==> src/rtl/imem_arbiter.sv <==
// Two-requester instruction-memory arbiter (fetch vs. loader) with one-cycle response path.
// Define IMEM_ARB_ROUND_ROBIN_EN for alternating contention grants; default is fixed priority with a starvation guard.
module imem_arbiter #(
  parameter int ADDR_W     = 32,
  parameter int DEPTH      = 1024,
  parameter int STARVE_MAX = 4
) (
  input  logic                                     clk,
  input  logic                                     rst_n,
  input  logic                                     f_valid,
  output logic                                     f_ready,
  input  logic [ADDR_W-1:0]                        f_addr,
  output logic                                     f_rvalid,
  output logic [31:0]                              f_rdata,
  output logic                                     f_err,
  input  logic                                     l_valid,
  output logic                                     l_ready,
  input  logic                                     l_we,
  input  logic [ADDR_W-1:0]                        l_addr,
  input  logic [31:0]                              l_wdata,
  output logic                                     l_rvalid,
  output logic [31:0]                              l_rdata,
  output logic                                     l_err,
  output logic                                     m_en,
  output logic                                     m_we,
  output logic [((DEPTH > 1) ? $clog2(DEPTH) : 1)-1:0] m_idx,
  output logic [31:0]                              m_wdata,
  input  logic [31:0]                              m_rdata
);

  localparam int IDX_W = (DEPTH > 1) ? $clog2(DEPTH) : 1;

  typedef enum logic [1:0] {IDLE, RESP_F, RESP_L} state_t;

  state_t            state_reg, state_next;
  logic              err_reg, err_next;
  logic              data_reg, data_next;
  logic              fetch_wins;
  logic              f_xfer, l_xfer, any_xfer;
  logic [ADDR_W-1:0] sel_addr;
  logic              sel_bad;

`ifdef IMEM_ARB_ROUND_ROBIN_EN
  // Points at the requester that wins the next contended cycle.
  logic rr_fetch_reg, rr_fetch_next;

  assign fetch_wins = rr_fetch_reg;

  always_comb begin
    rr_fetch_next = rr_fetch_reg;
    if (f_valid && l_valid)
      rr_fetch_next = ~f_xfer;
  end

  always_ff @(posedge clk) begin
    if (!rst_n) rr_fetch_reg <= 1'b1;
    else        rr_fetch_reg <= rr_fetch_next;
  end
`else
  localparam int CNT_W = $clog2(STARVE_MAX + 2);

  logic [CNT_W-1:0] starve_reg, starve_next;

  assign fetch_wins = (starve_reg == CNT_W'(STARVE_MAX));

  always_comb begin
    starve_next = starve_reg;
    if (!f_valid || f_xfer)
      starve_next = '0;
    else if (l_xfer && (starve_reg != CNT_W'(STARVE_MAX)))
      starve_next = starve_reg + CNT_W'(1);
  end

  always_ff @(posedge clk) begin
    if (!rst_n) starve_reg <= '0;
    else        starve_reg <= starve_next;
  end
`endif

  assign f_ready  = rst_n & f_valid & (~l_valid | fetch_wins);
  assign l_ready  = rst_n & l_valid & ~f_ready;
  assign f_xfer   = f_valid & f_ready;
  assign l_xfer   = l_valid & l_ready;
  assign any_xfer = f_xfer | l_xfer;

  // Misaligned or out-of-range requests complete with an error and never touch memory.
  assign sel_addr = f_xfer ? f_addr : l_addr;
  assign sel_bad  = (sel_addr[1:0] != 2'b00) ||
                    ({2'b00, sel_addr[ADDR_W-1:2]} >= ADDR_W'(DEPTH));

  assign m_en    = any_xfer & ~sel_bad;
  assign m_we    = m_en & l_xfer & l_we;
  assign m_idx   = sel_addr[IDX_W+1:2];
  assign m_wdata = l_wdata;

  always_comb begin
    state_next = IDLE;
    err_next   = any_xfer & sel_bad;
    data_next  = m_en & ~m_we;
    if (f_xfer)      state_next = RESP_F;
    else if (l_xfer) state_next = RESP_L;
  end

  always_ff @(posedge clk) begin
    if (!rst_n) begin
      state_reg <= IDLE;
      err_reg   <= 1'b0;
      data_reg  <= 1'b0;
    end else begin
      state_reg <= state_next;
      err_reg   <= err_next;
      data_reg  <= data_next;
    end
  end

  // Responses are masked while reset is asserted so a pending one is dropped at once.
  assign f_rvalid = rst_n & (state_reg == RESP_F);
  assign l_rvalid = rst_n & (state_reg == RESP_L);
  assign f_err    = f_rvalid & err_reg;
  assign l_err    = l_rvalid & err_reg;
  assign f_rdata  = (f_rvalid & data_reg) ? m_rdata : 32'h0;
  assign l_rdata  = (l_rvalid & data_reg) ? m_rdata : 32'h0;

endmodule

==> config.mk <==
export PLATFORM = ihp-sg13g2
export DESIGN_NAME = imem_arbiter
export DESIGN_NICKNAME = d
export VERILOG_FILES = /design/src/rtl/imem_arbiter.sv
export SDC_FILE = /design/constraint.sdc
export NUM_CORES = 1
export LEC_CHECK = 0
export ABC_AREA = 1
export BUFFER_PORTS_ARGS = -buffer_cell sg13g2_buf_2
export CORE_UTILIZATION = 32
export CTS_CLUSTER_DIAMETER = 60
export DETAILED_ROUTE_END_ITERATION = 6
export GPL_TIMING_DRIVEN = 1
export PLACE_DENSITY = 0.88
export SYNTH_ARGS = -nofsm -noshare
export SYNTH_HDL_FRONTEND = slang
export SYNTH_SLANG_ARGS = --single-unit
==> constraint.sdc <==
create_clock -name clk -period 2.8 [get_ports clk]
set_input_delay 0.84 -clock clk [delete_from_list [all_inputs] [get_ports clk]]
set_output_delay 0.84 -clock clk [all_outputs]
set_load 0.01 [all_outputs]
==> results of run 1 <==
[worst max-delay path: cells and delay by family]
family | cells | cell delay [ns]
buf+inv | 4 | 0.44
mux | 1 | 0.19
simple gates | 2 | 0.17
[synthesized netlist by cell type]
cell type,number
tiehi,1
xnor2_1,1
nand2_1,13
and2_1,3
nand3_1,2
buf_2,6
nor3_1,3
nor2_2,4
or2_1,2
nor2_1,92
inv_1,38
buf_1,32
nand2b_1,2
a21oi_2,1
buf_8,1
nor2b_1,3
mux2_1,10
nand2_2,6
nor3_2,3
a21oi_1,1
dfrbpq_1,7
[power breakdown]
part	total, W	internal (W)	switching [W]
logic	0.0000918	0.0000556	0.0000362
registers	0.000140	0.000139	0.00000102
clock network	0.0000638	0.0000402	0.0000235
[per-layer routing]
metal   routed length (um)  up-vias  part of all wire [%]
Metal4                  38        0                  0.43
Metal1                   -      962                     -
Metal3                4380       14                    50
Metal5                   0        -                     0
Metal2                4390      755                    50
[how the worst min path moves through the flow]
stage / startpoint / to / slack, ns / cells past startpoint
floorplan: starve_reg[0] / starve_reg[0] / 0.26 / 1
global placement: starve_reg[0] / starve_reg[0] / 0.27 / 1
detailed placement: starve_reg[0] / starve_reg[0] / 0.28 / 1
CTS: starve_reg[0] / starve_reg[0] / 0.29 / 1
global route: starve_reg[0] / starve_reg[0] / 0.30 / 1
finish: starve_reg[0] / starve_reg[0] / 0.29 / 1
[area by class of cell]
class,instances,share of cell area (%)
Clock inverter,1,0.149
Sequential cell,7,9.40
Clock buffer,3,1.19
Tie cell,7,1.39
Timing Repair Buffer,192,47.2
Multi-Input combinational cell,146,35.0
Inverter,38,5.67
[stage by stage]
step	setup WS (ns)	util [%]	std cells
after floorplan	0.621	-	237
after global placement	0.354	55.9	390
after detailed placement	0.315	55.9	390
after CTS	0.314	56.7	394
after global routing	0.217	56.7	394
final	0.319	56.7	394
[cell families after synthesis]
logic type	synth area share [%]
and+or+nand+nor	49.3
buffers and inverters	24.1
muxes	8.47
DFF	16.0
AOI/OAI and AO/OA	1.10
xor gates and xnor gates	0.677
other	0.339
==> results.sh, run 1 <==
export IMPL_run_status="complete, no violations"
export IMPL_cts_tree="done"
export IMPL_critical_path_max_fanout=8
export IMPL_synthesis_area_per_instance_um2=9.28
export IMPL_final_count_of_pins_violating_max_slew=0
export IMPL_synth_yosys_seq_area_share_pct=16.0
export IMPL_critPathLaunchType="primary input"
export IMPL_globalplace_congestion=0.606
export IMPL_drv_cap=0
export IMPL_yosys_top_cells_area="nor2_1 31%, dfrbpq_1 16%, buf_1 11%"
export IMPL_finalNetCount=528
export IMPL_final_antenna_net_count=0
export IMPL_cts_max_path_buffers=2
export IMPL_place_detailed_hpwl_mm=8.11
export IMPL_yosys_register_bits=7
export IMPL_timing_reg2reg_worst_path_depth=7
export IMPL_grt_max_degree=9
export IMPL_critPathRequiredTime_ns=1.96
export IMPL_worst_r2r_endpoint="data_reg"
export IMPL_die_width_um=117
export IMPL_slowest_stage_cell_on_the_critical_path="buf_1"
export IMPL_area_sequential_um2=343
export IMPL_setup_tns_ns=0
export IMPL_post_synth_inst_count=231
export IMPL_maxSlewHeadroom_pct=90.9
export IMPL_timing_hold_ws_ns=0.287
export IMPL_clk_transition_reported_paths_ns=0.04
export IMPL_min_path_type="flip-flop to flip-flop"
export IMPL_grt_first_pass_wirelength_mm=12.7
export IMPL_timing_critical_path_slowest_cell_delay_ns=0.21
export IMPL_power_w=0.000295
export IMPL_grt_pass1_vias=1746
export IMPL_postCtsResizedCells=0
export IMPL_setup_worst_path_end="m_idx[1]"
export IMPL_detail_route_wl_per_cell_um=22.4
export IMPL_grt_use_metal4_pct=0
export IMPL_die_height_um=117
export IMPL_report_final_setup_viol=0
export IMPL_static_leakage_power_nw=194
export IMPL_routed_wirelength_mm=8.81
export IMPL_multi_input_comb_area_mm2=0.00128
export IMPL_ys_warn_count=1
export IMPL_route_detailed_drc=0
export IMPL_cts_num_sinks=7
export IMPL_final_period_utilization_pct=88.6
export IMPL_syn2layout_area_growth_pct=70.3
export IMPL_grt_ovfl_total=0
export IMPL_worst_skew_pair_late_latency_ns=0.16
export IMPL_largest_register_ffs=3
export IMPL_criticalPathCategory="primary input to primary output"
export IMPL_fp_row_count=21
export IMPL_cp_end_kind="primary output"
export IMPL_setup_worst_path_start="rst_n"
export IMPL_synth_distinct_cells=21
export IMPL_drt_pass1_iter_count=4
export IMPL_numCtsBuffers=3
export IMPL_antenna_diode_count=0
export IMPL_design_die_area_mm2=0.0136
export IMPL_setup_reg_to_reg_worst_slack_ns=1.89
export IMPL_grtUsagemetal2_pct=19.3
export IMPL_antenna_found_initial=0
export IMPL_final_min_clock_period_ns=2.48
export IMPL_post_drt_via_cell_ratio=4.39
export IMPL_max_clock_freq_mhz=403
export IMPL_final_layout_size_suffix_gt1_share_pct=50.5
export IMPL_post_cts_setup_buffers=0
export IMPL_globalRoute_busiestLayer="Metal2"
export IMPL_initial_utilization_pct=33.3
export IMPL_portBuffers=182
export IMPL_num_tap_cells=0
export IMPL_floorplan_io_pins=247
export IMPL_cellPowerDensity_mw_per_mm2=80.9
export IMPL_path_cells="buf_2 > nand2_2 > inv_1 > nand2_2 > buf_1 > mux2_1 > buf_2"
export IMPL_most_common_layout_cells="182 x buf_2, 92 x nor2_1, 39 x inv_1, 13 x nand2_1"
export IMPL_startpoint_of_the_worst_register_to_register_path="starve_reg[0]"
export IMPL_groute_layer_metal3_usage_pct=14.8
export IMPL_crit_arrival_ns=1.64
export IMPL_finalClockSkew_ns=0.00292
export IMPL_globalRouteTotalUtil_pct=8.40
export IMPL_layout_cell_area_non_filler_mm2=0.00365
export IMPL_unrepaired_setup_endpoints_after_global_routing="no"
export IMPL_final_fill_count=416
export IMPL_clockRootBuffer="buf_4"
export IMPL_layout_commonest_cell="buf_2"
export IMPL_vdd_ir_drop_max_uv=2480
export IMPL_postCtsHoldBufs=0
export IMPL_worstMarginPinSlew_ns=0.229
export IMPL_yosys_area_top_type_share_pct=31.2
export IMPL_number_of_h_tree_levels=1
export IMPL_hold_violations=0
export IMPL_drv_fanout=0
export IMPL_fp_coreArea_mm2=0.00644
export IMPL_drt_iter0_markers=69
export IMPL_dpl_cell_area_mm2=0.00360
export IMPL_num_vias=1731
export IMPL_synth_cell_area_mm2=0.00214
export IMPL_synth_largest_area_cell="nor2_1"
(Power assumes the default switching activity.)
==> inputs of run 2 (changes only) <==
--- a/config.mk
+++ b/config.mk
@@ -10,8 +10,8 @@
 export CORE_UTILIZATION = 32
 export CTS_CLUSTER_DIAMETER = 60
 export DETAILED_ROUTE_END_ITERATION = 6
-export GPL_TIMING_DRIVEN = 1
 export PLACE_DENSITY = 0.88
+export REMOVE_ABC_BUFFERS = 1
 export SYNTH_ARGS = -nofsm -noshare
 export SYNTH_HDL_FRONTEND = slang
 export SYNTH_SLANG_ARGS = --single-unit
==> results.sh, run 2 (same netlist as run 1, synthesis figures left out) <==
export IMPL_run_status="complete, no violations"
export IMPL_most_common_layout_cells="182 x buf_2, 92 x nor2_1, 39 x inv_1, 13 x nand2_1"
export IMPL_critPathLaunchType="primary input"
export IMPL_setup_tns_ns=0
export IMPL_post_cts_setup_buffers=0
export IMPL_final_fill_count=397
export IMPL_grt_max_degree=9
export IMPL_layout_cell_area_non_filler_mm2=0.00365
export IMPL_grt_ovfl_total=0
export IMPL_clk_transition_reported_paths_ns=0.03
export IMPL_grt_use_metal4_pct=0
export IMPL_fp_coreArea_mm2=0.00644
export IMPL_die_height_um=117
export IMPL_route_detailed_drc=0
export IMPL_place_detailed_hpwl_mm=8.92
export IMPL_portBuffers=182
export IMPL_postCtsHoldBufs=0
export IMPL_maxSlewHeadroom_pct=93.8
export IMPL_globalRoute_busiestLayer="Metal2"
export IMPL_min_path_type="flip-flop to flip-flop"
export IMPL_vdd_ir_drop_max_uv=576
export IMPL_largest_register_ffs=3
export IMPL_globalplace_congestion=0.621
export IMPL_grt_pass1_vias=1872
export IMPL_postCtsResizedCells=0
export IMPL_fp_row_count=21
export IMPL_final_min_clock_period_ns=2.46
export IMPL_drv_cap=0
export IMPL_critPathRequiredTime_ns=1.96
export IMPL_worst_skew_pair_late_latency_ns=0.16
export IMPL_drt_iter0_markers=77
export IMPL_cts_num_sinks=7
export IMPL_unrepaired_setup_endpoints_after_global_routing="no"
export IMPL_finalClockSkew_ns=0.000540
export IMPL_post_drt_via_cell_ratio=4.56
export IMPL_layout_commonest_cell="buf_2"
export IMPL_cts_max_path_buffers=2
export IMPL_final_layout_size_suffix_gt1_share_pct=50.5
export IMPL_detail_route_wl_per_cell_um=25.1
export IMPL_cellPowerDensity_mw_per_mm2=80.9
export IMPL_critical_path_max_fanout=8
export IMPL_numCtsBuffers=3
export IMPL_hold_violations=0
export IMPL_number_of_h_tree_levels=1
export IMPL_final_antenna_net_count=0
export IMPL_floorplan_io_pins=247
export IMPL_cts_tree="done"
export IMPL_clockRootBuffer="buf_4"
export IMPL_final_period_utilization_pct=88.0
export IMPL_antenna_found_initial=0
export IMPL_die_width_um=117
export IMPL_drt_pass1_iter_count=4
export IMPL_design_die_area_mm2=0.0136
export IMPL_globalRouteTotalUtil_pct=9.40
export IMPL_worstMarginPinSlew_ns=0.156
export IMPL_cp_end_kind="primary output"
export IMPL_antenna_diode_count=0
export IMPL_finalNetCount=528
export IMPL_grt_first_pass_wirelength_mm=13.9
export IMPL_routed_wirelength_mm=9.89
export IMPL_criticalPathCategory="primary input to primary output"
export IMPL_crit_arrival_ns=1.62
export IMPL_static_leakage_power_nw=198
export IMPL_syn2layout_area_growth_pct=70.3
export IMPL_report_final_setup_viol=0
export IMPL_dpl_cell_area_mm2=0.00360
export IMPL_timing_hold_ws_ns=0.283
export IMPL_max_clock_freq_mhz=406
export IMPL_groute_layer_metal3_usage_pct=16.6
export IMPL_grtUsagemetal2_pct=20.3
export IMPL_final_count_of_pins_violating_max_slew=0
export IMPL_initial_utilization_pct=33.3
export IMPL_num_vias=1798
export IMPL_num_tap_cells=0
export IMPL_drv_fanout=0
==> run 2: cell counts in the layout (fill, tap and decap cells not counted) <==
No cell type changed its count.
==> run 2: stage by stage <==
step / instances / setup slack [ns] / total power [W] / util [%]
2_1_floorplan: 198 / 0.509 / 0.000173 / -
3_3_place_gp: 390 / 0.362 / 0.000229 / 55.9
3_5_place_dp: 390 / 0.333 / 0.000233 / 55.9
4_1_cts: 394 / 0.333 / 0.000296 / 56.7
5_1_grt: 394 / 0.265 / 0.000310 / 56.7
6_report: 394 / 0.335 / 0.000295 / 56.7
==> run 2: report_power, final <==
group          total [W]  switching, W  internal (W)
Sequential      0.000140   0.000000939      0.000139
Clock          0.0000627     0.0000225     0.0000401
Combinational  0.0000929     0.0000373     0.0000556
Total           0.000295     0.0000606      0.000234
==> run 2: path summary, 6_finish.rpt <==
| kind | to | start | slack (ns) | cells past startpoint |
|---|---|---|---|---|
| min reg2reg | starve_reg[0] | starve_reg[0] | 0.28 | 1 |
| max reg2reg | data_reg | starve_reg[0] | 1.83 | 7 |
| max | m_idx[7] | rst_n | 0.34 | 7 |
| min | starve_reg[0] | starve_reg[0] | 0.28 | 1 |
==> run 2: layout make-up <==
type                    count  area (um^2)  share of cell area, %
multi-input cells         146         1280                   35.0
clock buffers               3         43.5                   1.19
tie cells                   7         50.8                   1.39
repair buffers            192         1720                   47.2
inverters                  38          207                   5.67
flip-flops and latches      7          343                   9.40
clock inverters             1         5.44                  0.149
==> run 2: metal layers <==
metal | routed length [um] | vias to the layer above
Metal5 | 309 | -
Metal4 | 68 | 18
Metal3 | 4850 | 34
Metal2 | 4670 | 780
Metal1 | - | 966
==> run 2: worst max-delay path, cell delays in order <==
cell	delay, ns
buf_2	0.07
nand2_2	0.06
inv_1	0.06
nand2_2	0.16
buf_1	0.18
mux2_1	0.17
buf_2	0.09
